==> src/rtl/sgmii_pkg.sv <==
// -----------------------------------------------------------------------------
// sgmii_pkg
// Shared definitions for the serial receive deframer:
//   - state_t / ST_*  : deframer FSM state encoding
//   - PREAMBLE_BYTE   : preamble octet (0x55)
//   - SFD_BYTE        : start-of-frame delimiter octet (0xD5)
//   - CRC_POLY        : reflected CRC-32 polynomial
//   - CRC_INIT        : CRC-32 register seed
//   - CRC_RESIDUE     : good-frame CRC-32 residue, normal (MSB-first) bit order
//   - LEN_W           : width of the frame length / byte counter
//   - bit_reverse32() : converts between reflected and normal bit order
// -----------------------------------------------------------------------------
package sgmii_pkg;

    typedef logic [1:0] state_t;

    localparam state_t ST_IDLE     = 2'd0;
    localparam state_t ST_PREAMBLE = 2'd1;
    localparam state_t ST_DATA     = 2'd2;
    localparam state_t ST_DROP     = 2'd3;

    localparam logic [7:0]  PREAMBLE_BYTE = 8'h55;
    localparam logic [7:0]  SFD_BYTE      = 8'hD5;
    localparam logic [31:0] CRC_POLY      = 32'hEDB88320;
    localparam logic [31:0] CRC_INIT      = 32'hFFFFFFFF;
    localparam logic [31:0] CRC_RESIDUE   = 32'hC704DD7B;

    localparam int LEN_W = 11;

    function automatic logic [31:0] bit_reverse32(input logic [31:0] v);
        logic [31:0] r;
        r = '0;
        for (int i = 0; i < 32; i++) begin
            r[i] = v[31-i];
        end
        return r;
    endfunction

endpackage

==> src/rtl/crc32_byte.sv <==
// -----------------------------------------------------------------------------
// crc32_byte
// Combinational byte-wide update of a reflected (LSB-first) CRC-32 register.
// Ports:
//   crc      in  32  current CRC register
//   data     in   8  byte to fold in (bit 0 is the first bit on the wire)
//   next_crc out 32  CRC register after absorbing data
// -----------------------------------------------------------------------------
module crc32_byte
    import sgmii_pkg::*;
(
    input  logic [31:0] crc,
    input  logic [7:0]  data,
    output logic [31:0] next_crc
);

    // w_stage[k] is the register after k of the 8 bit-serial steps.
    logic [31:0] w_stage [0:8];

    assign w_stage[0] = crc ^ {24'd0, data};

    generate
        for (genvar gi = 0; gi < 8; gi++) begin : g_bit
            assign w_stage[gi+1] = w_stage[gi][0] ? ((w_stage[gi] >> 1) ^ CRC_POLY)
                                                  : (w_stage[gi] >> 1);
        end
    endgenerate

    assign next_crc = w_stage[8];

endmodule

==> src/rtl/sgmii_rx_deframer.sv <==
// -----------------------------------------------------------------------------
// sgmii_rx_deframer
// Serial-to-byte receive deframer: hunts for preamble + SFD, assembles LSB-first
// bytes, checks CRC-32, minimum/maximum length and trailing partial bits, and
// emits one byte per strobe with sof/eof/err framing flags.
// Parameters:
//   MAX_LEN  maximum accepted frame length in bytes (FCS included)
//   MIN_LEN  minimum accepted frame length in bytes (FCS included)
// Ports:
//   clock      in   1  bit clock, one rx_bit sampled per rising edge
//   reset_n    in   1  asynchronous active-low reset
//   rx_bit     in   1  serial data, byte-wise LSB first
//   rx_dv      in   1  qualifier for rx_bit
//   out_data   out  8  received byte
//   out_valid  out  1  strobe qualifying out_data/out_sof/out_eof/out_err
//   out_sof    out  1  first byte of the frame
//   out_eof    out  1  last byte of the frame
//   out_err    out  1  frame bad (meaningful with out_eof)
//   out_len    out 11  frame byte count (valid with out_eof)
// -----------------------------------------------------------------------------
module sgmii_rx_deframer
    import sgmii_pkg::*;
#(
    parameter int MAX_LEN = 1522,
    parameter int MIN_LEN = 64
) (
    input  logic             clock,
    input  logic             reset_n,
    input  logic             rx_bit,
    input  logic             rx_dv,
    output logic [7:0]       out_data,
    output logic             out_valid,
    output logic             out_sof,
    output logic             out_eof,
    output logic             out_err,
    output logic [LEN_W-1:0] out_len
);

    state_t           r_state;
    logic [7:0]       r_win;
    logic [2:0]       r_bit_cnt;
    logic [LEN_W-1:0] r_byte_cnt;
    logic [31:0]      r_crc;

    // Most recent complete byte, held until the next byte or the end of rx_dv
    // tells us whether it is the last one.
    logic [7:0]       r_hold_data;
    logic             r_hold_sof;
    logic             r_hold_valid;

    logic [7:0]       r_out_data;
    logic             r_out_valid;
    logic             r_out_sof;
    logic             r_out_eof;
    logic             r_out_err;
    logic [LEN_W-1:0] r_out_len;

    logic [7:0]       w_win_next;
    logic [31:0]      w_crc_next;
    logic             w_eof_err;
    logic             w_at_max;

    assign w_win_next = {rx_bit, r_win[7:1]};

    crc32_byte u_crc (
        .crc      (r_crc),
        .data     (w_win_next),
        .next_crc (w_crc_next)
    );

    // The register runs in reflected order while the residue constant is in
    // normal order, so the register is bit-reversed before the compare.
    assign w_eof_err = (bit_reverse32(r_crc) != CRC_RESIDUE)
                    || (r_byte_cnt < LEN_W'(MIN_LEN))
                    || (r_bit_cnt != 3'd0);

    // A byte completing while MAX_LEN bytes are already counted would be
    // byte MAX_LEN+1.
    assign w_at_max = (r_byte_cnt == LEN_W'(MAX_LEN));

    always_ff @(posedge clock or negedge reset_n) begin
        if (!reset_n) begin
            r_state      <= ST_IDLE;
            r_win        <= '0;
            r_bit_cnt    <= '0;
            r_byte_cnt   <= '0;
            r_crc        <= CRC_INIT;
            r_hold_data  <= '0;
            r_hold_sof   <= 1'b0;
            r_hold_valid <= 1'b0;
            r_out_data   <= '0;
            r_out_valid  <= 1'b0;
            r_out_sof    <= 1'b0;
            r_out_eof    <= 1'b0;
            r_out_err    <= 1'b0;
            r_out_len    <= '0;
        end else begin
            r_out_valid <= 1'b0;
            r_out_sof   <= 1'b0;
            r_out_eof   <= 1'b0;

            if (!rx_dv) begin
                // Clearing the window keeps stale frame bits from forming a
                // false preamble match at the start of the next burst.
                r_win        <= '0;
                r_bit_cnt    <= '0;
                r_hold_valid <= 1'b0;
                r_state      <= ST_IDLE;
                if ((r_state == ST_DATA) && r_hold_valid) begin
                    r_out_valid <= 1'b1;
                    r_out_data  <= r_hold_data;
                    r_out_sof   <= r_hold_sof;
                    r_out_eof   <= 1'b1;
                    r_out_err   <= w_eof_err;
                    r_out_len   <= r_byte_cnt;
                end
            end else begin
                r_win <= w_win_next;
                case (r_state)
                    ST_IDLE: begin
                        if (w_win_next == PREAMBLE_BYTE) begin
                            r_state   <= ST_PREAMBLE;
                            r_bit_cnt <= '0;
                        end
                    end

                    ST_PREAMBLE: begin
                        r_bit_cnt <= r_bit_cnt + 3'd1;
                        if (r_bit_cnt == 3'd7) begin
                            if (w_win_next == SFD_BYTE) begin
                                r_state      <= ST_DATA;
                                r_bit_cnt    <= '0;
                                r_byte_cnt   <= '0;
                                r_crc        <= CRC_INIT;
                                r_hold_valid <= 1'b0;
                            end else if (w_win_next != PREAMBLE_BYTE) begin
                                r_state <= ST_IDLE;
                            end
                        end
                    end

                    ST_DATA: begin
                        r_bit_cnt <= r_bit_cnt + 3'd1;
                        if (r_bit_cnt == 3'd7) begin
                            if (w_at_max) begin
                                // Oversize: close the frame on the held byte
                                // and swallow the rest of the burst.
                                r_out_valid  <= 1'b1;
                                r_out_data   <= r_hold_data;
                                r_out_sof    <= r_hold_sof;
                                r_out_eof    <= 1'b1;
                                r_out_err    <= 1'b1;
                                r_out_len    <= r_byte_cnt;
                                r_hold_valid <= 1'b0;
                                r_state      <= ST_DROP;
                            end else begin
                                if (r_hold_valid) begin
                                    r_out_valid <= 1'b1;
                                    r_out_data  <= r_hold_data;
                                    r_out_sof   <= r_hold_sof;
                                    r_out_err   <= 1'b0;
                                end
                                r_hold_data  <= w_win_next;
                                r_hold_sof   <= (r_byte_cnt == '0);
                                r_hold_valid <= 1'b1;
                                r_byte_cnt   <= r_byte_cnt + LEN_W'(1);
                                r_crc        <= w_crc_next;
                            end
                        end
                    end

                    ST_DROP: begin
                        // Stay silent until rx_dv drops.
                    end

                    default: begin
                        r_state <= ST_IDLE;
                    end
                endcase
            end
        end
    end

    assign out_data  = r_out_data;
    assign out_valid = r_out_valid;
    assign out_sof   = r_out_sof;
    assign out_eof   = r_out_eof;
    assign out_err   = r_out_err;
    assign out_len   = r_out_len;

endmodule

==> config.mk <==
export PLATFORM = asap7
export DESIGN_NAME = sgmii_rx_deframer
export DESIGN_NICKNAME = d
export VERILOG_FILES = /design/src/rtl/sgmii_pkg.sv /design/src/rtl/crc32_byte.sv /design/src/rtl/sgmii_rx_deframer.sv
export SDC_FILE = /design/constraint.sdc
export NUM_CORES = 1
export LEC_CHECK = 0
export BUFFER_PORTS_ARGS = -buffer_cell BUFx2_ASAP7_75t_R
export CAP_MARGIN = 20
export CORE_AREA = 1.2 1.2 10.9 20.6
export CORNER = TC
export DETAILED_ROUTE_END_ITERATION = 12
export DIE_AREA = 0 0 12.1 21.8
export GPL_TIMING_DRIVEN = 0
export PLACE_DENSITY = 0.57
export SLEW_MARGIN = 20
export SYNTH_ARGS = -nofsm -noshare
export SYNTH_HDL_FRONTEND = slang
export SYNTH_SLANG_ARGS = --single-unit
==> constraint.sdc <==
# times in ps, capacitances in fF
create_clock -name clock -period 370 [get_ports clock]
set_input_delay 18.5 -clock clock [delete_from_list [all_inputs] [get_ports clock]]
set_output_delay 18.5 -clock clock [all_outputs]
set_load 2 [all_outputs]
==> results of run 1 <==
[stage by stage]
step	util	setup slack, ps	hold WS, ps	instances	cell area (µm²)
after global placement	0.4377	9.965	53.28	685	80.66
after detailed placement	0.4420	9.791	38.85	687	81.44
after floorplan	-	42.19	-8.168	518	74.69
after global routing	0.4596	0.2587	4.947	718	84.70
final	0.4596	10.16	6.662	718	84.70
after CTS	0.4567	8.425	5.207	712	84.16
[cells in the mapped netlist (2+ instances only)]
cell         number  area [µm²]
DFFASRHQNx1      88       33.36
OAI22x1           2      0.2916
OR3x1            10      0.8748
AND3x1           12       1.050
NOR2x1           11      0.9623
AND2x2           12       1.050
BUFx3             2      0.1750
AOI21x1          15       1.750
OA21x2           24       2.449
OAI21x1           8      0.9331
OR2x2             5      0.4374
BUFx12f           4       1.050
XNOR2x2          65       10.42
XOR2x2            6      0.9623
AOI22x1          30       4.374
BUFx6f            4      0.5832
AO21x1           22       1.925
OR4x1             8      0.8165
NAND2x1          19       1.662
OR5x1             3      0.3499
AND5x1            6      0.6998
AND4x1            5      0.5103
INVx1            49       2.143
BUFx2            12      0.8748
[final timing paths]
check | startpoint | endpoint | slack (ps) | cells after the start
worst max-delay path | r_byte_cnt[5]$_DFFE_PN0P_ | r_crc[13]$_DFFE_PN1P_ | 10 | 6
worst min-delay path | reset_n | r_bit_cnt[1]$_DFFE_PN0P_ | 7 | 4
worst max register to register | r_byte_cnt[5]$_DFFE_PN0P_ | r_crc[13]$_DFFE_PN1P_ | 10 | 6
worst min register to register | out_err$_DFFE_PN0P_ | out_err$_DFFE_PN0P_ | 56 | 1
max in group asynchronous | reset_n | r_crc[1]$_DFFE_PN1P_ | 274 | 4
min in group clock | rx_bit | r_hold_data[7]$_DFFE_PN0P_ | 19 | 4
[routing by layer]
layer	part of all wire	global-route usage	up-vias	wire, µm
M2	0.31	0.1198	2562	448
M5	0.025	0.02105	0	36
M1	-	-	1632	-
M4	0.049	0.01359	24	70
M6	0	0	0	0
M3	0.61	0.1686	165	882
M7	0	0	-	0
[power by group through the flow]
stage | Clock (µW) | Sequential, µW | Combinational [µW]
after CTS | 198 | 218 | 73.3
after global placement | 0 | 225 | 68.0
after global routing | 207 | 218 | 78.4
final | 196 | 218 | 75.3
after floorplan | 0 | 224 | 56.7
after detailed placement | 0 | 225 | 71.3
[logic make-up (layout without fill, tap and decap cells)]
family | Yosys count | in the layout | share of synthesized area
compound gates | 105 | 105 | 0.1736
simple gates | 93 | 93 | 0.1232
flops | 88 | 88 | 0.4706
xor+xnor | 72 | 72 | 0.1631
buf+inv | 72 | 130 | 0.06890
other cells | 1 | 88 | 0.0006170
[sequential cells by signal, indices dropped and copies added (netlist names)]
| name | cells |
|---|---|
| r_win | 7 |
| r_bit_cnt | 3 |
| r_hold_data | 8 |
| out_valid | 1 |
| out_eof | 1 |
| out_err | 1 |
| r_crc | 32 |
| r_state | 2 |
| out_data | 8 |
| out_sof | 1 |
| r_hold_valid | 1 |
| r_byte_cnt | 11 |
| r_hold_sof | 1 |
| out_len | 11 |
[cells in the final DEF (no fill, tap or decap), types with 6 or more instances in the layout]
master,count
NOR2x1,11
AND5x1,6
XOR2x2,6
AOI22x1,30
BUFx2,46
AO21x1,22
INVx1,49
OR4x1,8
BUFx3,9
OR3x1,10
BUFx4,10
DFFASRHQNx1,88
AND2x2,12
AND3x1,12
AOI21x1,15
NAND2x1,19
TIEHIx1,88
OAI21x1,8
OA21x2,24
XNOR2x2,65
[cell type report]
cell class	instances	area, µm²	area share
Buffer	22	2.697	0.03185
Clock buffer	16	2.056	0.02427
Inverter	50	2.202	0.02599
Multi-Input combinational cell	270	32.60	0.3849
Sequential cell	88	33.36	0.3939
Tap cell	142	4.141	0.04889
Tie cell	88	3.849	0.04545
Timing Repair Buffer	42	3.791	0.04476
[critical path: cells and delay by family, from the launching register on]
kind	cells	cell delay [ps]
AND/OR/NAND/NOR	3	157
AO/OA/AOI/OAI	1	23
flip-flops	1	84
buffers and inverters	2	69
[timing repair]
item | CTS | global route
setup buffers | 0 | 6
hold buffers | 9 | 0
hold endpoints to repair | 29 | 0
setup endpoints to repair | 0 | 29
resized for setup | 0 | 1
==> impl_metrics.csv, run 1 <==
group,metric,value,unit
outcome,outcome,"finished, final reports clean",
synth,ys_ff_latch,88,
setup_path,crit_type,"reg2reg",
cts,cts.sinks,88,
routing,first_pass_iters,4,
setup_path,arrival,406,ps
setup_path,slowest_delay,84,ps
routing,dr_total_vias,4383,
synth,avgSynthCellArea,0.1645,µm²
cts,cts_inserted_buffers,9,
sta,timing.fmax,2.779,GHz
setup_path,crit_slowest_cell,"DFFASRHQNx1",
cells_and_area,fin_nets,575,
power_and_ir_drop,pwr-share-clk,0.401,
cells_and_area,drive_gt1_frac,0.3385,
grt,grt_overflow,0,
floorplanning,die_w,12.10,µm
floorplanning,coreArea,184.3,µm²
floorplanning,die_area,263.8,µm²
power_and_ir_drop,power_switching,136.0,µW
routing,via_per_inst,6.104,
routing,wirelength,1.437,mm
place,post-dp-hpwl,1.108,mm
cells_and_area,area_growth,19.48,%
cells_and_area,num_antenna_cells,0,
synth,syn_area,70.89,µm²
sta,setup_viol,0,
sta,rsz0062_at_grt,"false",
cts,clk_pin_slew,26,ps
synth,netlist-cell-type-count,33,
cts,clk_latency,65,ps
min_path,min_path_type,"in2async",
floorplanning,die_y,21.80,µm
sta,fin_setup_tns,0,ps
floorplanning,rows,71,
grt,grt_usage,0.06780,
sta,fin_skew,4.740,ps
setup_path,end_kind,"flip-flop",
power_and_ir_drop,leakage,0.06668,µW
place,gp_congestion,0.5698,
synth,synth_flop_cell,"DFFASRHQNx1",
power_and_ir_drop,p_int,352.7,µW
power_and_ir_drop,switching_share,0.2783,
synth,seq_area_frac_synth,0.4706,
cells_and_area,num-fill-cells,913,
cts,h-tree-depth,3,
setup_path,critPathMaxFanout,10,
power_and_ir_drop,pwr-share-comb,0.154,
sta,fin_crit_sh,0.9725,
floorplanning,start_util,0.3847,
synth,ys_warn_count,1,
routing,post_drt_wl_per_cell,2.001,µm
power_and_ir_drop,power_density,5771,nW/µm²
cts,cts_root_buffer,"BUFx4",
grt,first_global_vias,4157,
cts,cts_tree,"done",
cts,cts_buffer_depth,2,
synth,async_flop_share,1.000,
grt,grt_pass1_wl,2.250,mm
power_and_ir_drop,p_seq_frac,0.445,
sta,slew_headroom,0.6127,
flow_run,cap_violations,0,
routing,route.detailed.drc,0,
grt,grt_max_degree,36,
sta,fin_crit,359.8,ps
floorplanning,pin_count,27,
setup_path,required,416,ps
sta,hold_viol,0,
synth,postSynthCellCount,431,
setup_path,startpoint_type,"flip-flop",
routing,first_iter_violations,72,
sta,worst_pin_slew,123.9,ps
power_and_ir_drop,total_power,488.8,µW
sta,slew_violations,0,
place,port_buffers,25,
setup_path,crit_chain,"OR4x1, OR5x1, INVx2, NOR3x1, BUFx2, AOI22x1",
power_and_ir_drop,max-vdd-ir-drop,2312,µV
routing,antenna_left,0,
No activity file was read; power rests on OpenSTA's default activity.
==> run 2: changes to the inputs <==
==> constraint.sdc (replaced) <==
# times in ps, capacitances in fF
create_clock -name clock -period 370 [get_ports clock]
set_input_delay 55.5 -clock clock [delete_from_list [all_inputs] [get_ports clock]]
set_output_delay 55.5 -clock clock [all_outputs]
set_load 2 [all_outputs]
==> run 2 against run 1 <==
  * Clock skew barely moved
  * Power decreased by 0.45%
  * Global-route usage decreased by 0.091 points
  * Cell area is 0.77% lower
  * Critical path type unchanged
  * Critical endpoint unchanged
==> impl_metrics.csv, run 2 (synthesis results as in run 1) <==
group,metric,value,unit
routing,wirelength,1.414,mm
sta,hold_viol,0,
cells_and_area,largest_register_ff_count,32,
setup_path,startpoint_type,"flip-flop",
sta,slew_violations,0,
sta,fin_skew,4.787,ps
sta,slew_headroom,0.7090,
setup_path,slowest_delay,84,ps
routing,dr_total_vias,4307,
min_path,min_path_type,"in2async",
cts,clk_pin_slew,25,ps
grt,grt_usage,0.06689,
setup_path,r2r_slack,12,ps
cells_and_area,top_register,"r_crc",
setup_path,crit_type,"reg2reg",
setup_path,critPathMaxFanout,10,
routing,antenna_left,0,
sta,fin_crit_sh,0.9680,
setup_path,rr_worst_depth,6,
routing,first_pass_iters,4,
cells_and_area,mostFrequentLayoutCells,"DFFASRHQNx1 (88), TIEHIx1 (88), XNOR2x2 (65), INVx1 (49), BUFx2 (37)",
routing,route.detailed.drc,0,
place,dp.cells,687,
routing,post_drt_wl_per_cell,1.994,µm
cells_and_area,postLayoutCellArea,84.04,µm²
cells_and_area,area_growth,18.55,%
setup_path,arrival,404,ps
outcome,outcome,"finished, final reports clean",
floorplanning,die_area,263.8,µm²
cells_and_area,multi_input_area,32.60,µm²
cts,cts_inserted_buffers,9,
sta,setup_viol,0,
floorplanning,pin_count,27,
floorplanning,start_util,0.3847,
setup_path,r2r-start,"r_byte_cnt[5]$_DFFE_PN0P_",
cts,cts.sinks,88,
place,post-dp-hpwl,1.108,mm
setup_path,end_kind,"flip-flop",
power_and_ir_drop,leakage,0.06605,µW
routing,first_iter_violations,76,
cts,clk_latency,65,ps
setup_path,crit_chain,"OR4x1, OR5x1, INVx2, NOR3x1, BUFx2, AOI22x1",
setup_path,required,416,ps
cells_and_area,drive_gt1_frac,0.3280,
sta,rsz0062_at_grt,"false",
cts,hold_buffers,0,
place,placed_area,81.44,µm²
power_and_ir_drop,power_density,5790,nW/µm²
cts,h-tree-depth,3,
setup_path,crit_path_end,"r_crc[13]$_DFFE_PN1P_",
cells_and_area,seq_area,33.36,µm²
cells_and_area,fin_cells,709,
routing,via_per_inst,6.075,
cts,cts_root_buffer,"BUFx4",
place,port_buffers,25,
setup_path,setup.worst_path.start,"r_byte_cnt[5]$_DFFE_PN0P_",
grt,first_global_vias,4088,
flow_run,cap_violations,0,
sta,fin_setup_tns,0,ps
power_and_ir_drop,max-vdd-ir-drop,2297,µV
setup_path,crit_slowest_cell,"DFFASRHQNx1",
floorplanning,die_y,21.80,µm
sta,worst_pin_slew,93.11,ps
cells_and_area,num_antenna_cells,0,
grt,grt_overflow,0,
cells_and_area,num-fill-cells,910,
grt,grt_max_degree,36,
setup_path,reg2reg_to,"r_crc[13]$_DFFE_PN1P_",
cts,cts_buffer_depth,2,
grt,grt_pass1_wl,2.225,mm
cells_and_area,fin_nets,566,
place,gp_congestion,0.5698,
sta,fin_crit,358.2,ps
cells_and_area,final_core_util,0.4561,
floorplanning,coreArea,184.3,µm²
sta,timing.fmax,2.792,GHz
floorplanning,die_w,12.10,µm
cts,cts_tree,"done",
floorplanning,rows,71,
run 2: cell types whose count changed in the layout (fill, tap and decap cells not counted):
cell,change
BUFx2,-9
run 2: repair_timing:
item	4_1_cts	5_1_grt
setup endpoints to repair	0	29
setup buffers	0	6
resized for setup	0	1
run 2: power breakdown:
part           switching [µW]  leakage (µW)  internal (µW)  total, µW
clock network            92.2       0.00268            103        195
logic                    37.2        0.0476           36.4       73.6
registers                5.67        0.0158            212        218
run 2: layout make-up:
| cell class | count | share of cell area |
|---|---|---|
| plain buffers | 22 | 0.03210 |
| flip-flops and latches | 88 | 0.3969 |
| repair buffers | 33 | 0.03730 |
| clock buffers | 16 | 0.02446 |
| inverters | 50 | 0.02620 |
| tie cells | 88 | 0.04580 |
| well taps | 142 | 0.04927 |
| multi-input cells | 270 | 0.3879 |
run 2: worst max-delay path, delay by kind of cell, from the launching register on:
kind                   cells  cell delay, ps
AND/OR/NAND/NOR            3             156
AO/OA/AOI/OAI              1              23
flip-flops                 1              84
buffers and inverters      2              68
run 2: through the flow:
stage / hold WS [ps] / power (µW) / setup WS, ps
final: 3.941 / 486.6 / 11.84
after global routing: 0.5223 / 501.4 / 0.2587
after CTS: 1.550 / 487.6 / 8.425
after detailed placement: 58.35 / 296.0 / 9.791
after global placement: 57.01 / 293.0 / 9.965
after floorplan: 28.83 / 280.3 / 42.19
run 2: worst min-delay path by stage:
stage / startpoint / end / depth (start not counted)
2_1_floorplan: reset_n / r_crc[0]$_DFFE_PN1P_ / 0
3_3_place_gp: out_err$_DFFE_PN0P_ / out_err$_DFFE_PN0P_ / 1
3_5_place_dp: out_len[2]$_DFFE_PN0P_ / out_len[2]$_DFFE_PN0P_ / 1
4_1_cts: reset_n / r_bit_cnt[2]$_DFFE_PN0P_ / 1
5_1_grt: reset_n / r_bit_cnt[2]$_DFFE_PN0P_ / 1
6_report: reset_n / r_bit_cnt[2]$_DFFE_PN0P_ / 1
run 2: metal layers:
metal,share of wire,wire length (µm),up-vias,track usage
M4,0.048,68,29,0.01359
M7,0,0,-,0
M3,0.61,859,149,0.1649
M1,-,-,1614,-
M6,0,0,0,0
M5,0.028,39,0,0.02150
M2,0.32,447,2515,0.1191
==> run 3: changes to the inputs <==
clock period = 400 ps   (was 370 ps; I/O delays follow)
==> run 3 against run 2 <==
  * Register-to-register slack better by 24 ps
  * Critical path depth stayed put
  * Sequential power is 7% lower
  * Clock power is 7% lower
  * Cell area is 0.64% lower
  * Worst hold slack better by 4.4 ps
  * Sequential cell count stayed put
  * Power is 7.7% lower
  * Setup slack better by 24 ps
  * Global-route usage stayed put
  * Via count is 0.70% lower
  * Critical endpoint is now r_crc[28]$_DFFE_PN1P_
  * Largest power group unchanged
==> impl_metrics.csv, run 3 (synthesis results as in run 1) <==
group,metric,value,unit
outcome,outcome,"finished, final reports clean",
sta,fin_setup_tns,0,ps
grt,grt_overflow,0,
min_path,min_path_type,"in2async",
cts,cts_tree,"done",
setup_path,critPathMaxFanout,10,
grt,grt_max_degree,36,
cts,cts_root_buffer,"BUFx4",
place,port_buffers,25,
setup_path,rr_worst_depth,6,
setup_path,crit_type,"reg2reg",
sta,setup_ws,35.88,ps
sta,worst_pin_slew,94.08,ps
cts,cts_inserted_buffers,9,
sta,slew_headroom,0.7060,
setup_path,required,445,ps
grt,grt_pass1_wl,2.225,mm
routing,first_iter_violations,79,
cells_and_area,area_growth,17.79,%
place,gp_congestion,0.5698,
cells_and_area,top_register,"r_crc",
routing,top_layer,"M5",
cells_and_area,drive_gt1_frac,0.3209,
cts,hold_buffers,0,
power_and_ir_drop,leakage,0.06537,µW
cts,clk_latency,65,ps
routing,m2_length,442,µm
setup_path,startpoint_type,"flip-flop",
sta,fin_crit,364.1,ps
cts,clk_pin_slew,26,ps
setup_path,end_kind,"flip-flop",
routing,wl_m3,869,µm
sta,timing.fmax,2.746,GHz
power_and_ir_drop,power_switching,124.8,µW
place,post-dp-hpwl,1.108,mm
floorplanning,die_y,21.80,µm
setup_path,reg2reg_to,"r_crc[28]$_DFFE_PN1P_",
flow_run,cap_violations,0,
routing,first_pass_iters,4,
sta,hold-worst-slack,8.312,ps
cts,cts_buffer_depth,2,
floorplanning,die_area,263.8,µm²
power_and_ir_drop,switching_share,0.2779,
place,placed_area,81.44,µm²
cts,h-tree-depth,3,
cells_and_area,fin_cells,703,
cts,post-cts-setup-buffers,0,
cells_and_area,num_antenna_cells,0,
floorplanning,coreArea,184.3,µm²
cells_and_area,largest_register_ff_count,32,
power_and_ir_drop,p_seq_frac,0.449,
power_and_ir_drop,p_int,324.1,µW
sta,rsz0062_at_grt,"false",
sta,fin_skew,4.784,ps
floorplanning,start_util,0.3847,
floorplanning,rows,71,
sta,hold_viol,0,
cells_and_area,postLayoutCellArea,83.50,µm²
routing,route.detailed.drc,0,
routing,post_drt_wl_per_cell,2.014,µm
setup_path,r2r_slack,36,ps
cells_and_area,fin_nets,560,
power_and_ir_drop,pwr-share-clk,0.403,
cells_and_area,mostFrequentLayoutCells,"DFFASRHQNx1 (88), TIEHIx1 (88), XNOR2x2 (65), INVx1 (49), BUFx2 (38)",
floorplanning,die_w,12.10,µm
power_and_ir_drop,pwr-share-comb,0.148,
routing,wirelength,1.416,mm
power_and_ir_drop,power_density,5376,nW/µm²
sta,slew_violations,0,
power_and_ir_drop,max-vdd-ir-drop,2125,µV
sta,setup_viol,0,
floorplanning,pin_count,27,
place,pre_cts_ws,39.79,ps
place,dp.cells,687,
grt,first_global_vias,4088,
setup_path,arrival,409,ps
routing,dr_total_vias,4277,
grt,grt_usage,0.06689,
cts,cts.sinks,88,
routing,antenna_left,0,
cts,post_cts_resized,0,
cells_and_area,num-fill-cells,908,
sta,fin_crit_sh,0.9103,
setup_path,r2r-start,"r_byte_cnt[5]$_DFFE_PN0P_",
routing,via_per_inst,6.084,
routing,wl_m4,65,µm
## run 3: cell types whose count changed in the layout (fill, tap and decap cells not counted)
cell   delta
BUFx3     -7
BUFx2     +1
## run 3: worst max-delay path, cell delays in order, from the launching register on
cell	delay, ps
DFFASRHQNx1	88
OR4x1	56
OR5x1	70
INVx2	18
NOR3x1	31
BUFx2	53
AOI22x1	24
## run 3: layout make-up
class                           instances  area [µm²]  share of cell area
Tap cell                              142       4.141             0.04959
Clock buffer                           16       2.056             0.02462
Sequential cell                        88       33.36              0.3995
Inverter                               50       2.202             0.02637
Multi-Input combinational cell        270       32.60              0.3904
Buffer                                 22       2.683             0.03213
Timing Repair Buffer                   27       2.610             0.03126
Tie cell                               88       3.849             0.04610
## run 3: layer usage
layer,up-vias,global-route usage
M6,0,0
M4,25,0.01359
M3,158,0.1649
M1,1602,-
M2,2492,0.1191
M5,0,0.02150
M7,-,0
## run 3: through the flow
stage                 util  total power [µW]
floorplan                -             259.3
global placement    0.4377             271.0
detailed placement  0.4420             273.8
CTS                 0.4532             451.0
global route        0.4532             462.5
finish              0.4532             448.9
## run 3: worst max path at each step
stage                              startpoint                   endpoint  cells after the start
detailed placement  r_byte_cnt[5]$_DFFE_PN0P_      r_crc[29]$_DFFE_PN1P_                      6
global route        r_byte_cnt[5]$_DFFE_PN0P_      r_crc[29]$_DFFE_PN1P_                      6
global placement    r_byte_cnt[5]$_DFFE_PN0P_      r_crc[29]$_DFFE_PN1P_                      6
floorplan           r_byte_cnt[5]$_DFFE_PN0P_  r_byte_cnt[7]$_DFFE_PN0P_                      8
finish              r_byte_cnt[5]$_DFFE_PN0P_      r_crc[28]$_DFFE_PN1P_                      6
CTS                 r_byte_cnt[5]$_DFFE_PN0P_      r_crc[28]$_DFFE_PN1P_                      6
## run 3: power by group through the flow
stage	registers (µW)	clock network (µW)	logic (µW)
floorplan	207	0	52.5
global placement	208	0	62.9
detailed placement	208	0	65.9
CTS	202	183	66.2
global route	202	191	69.2
finish	202	181	66.5
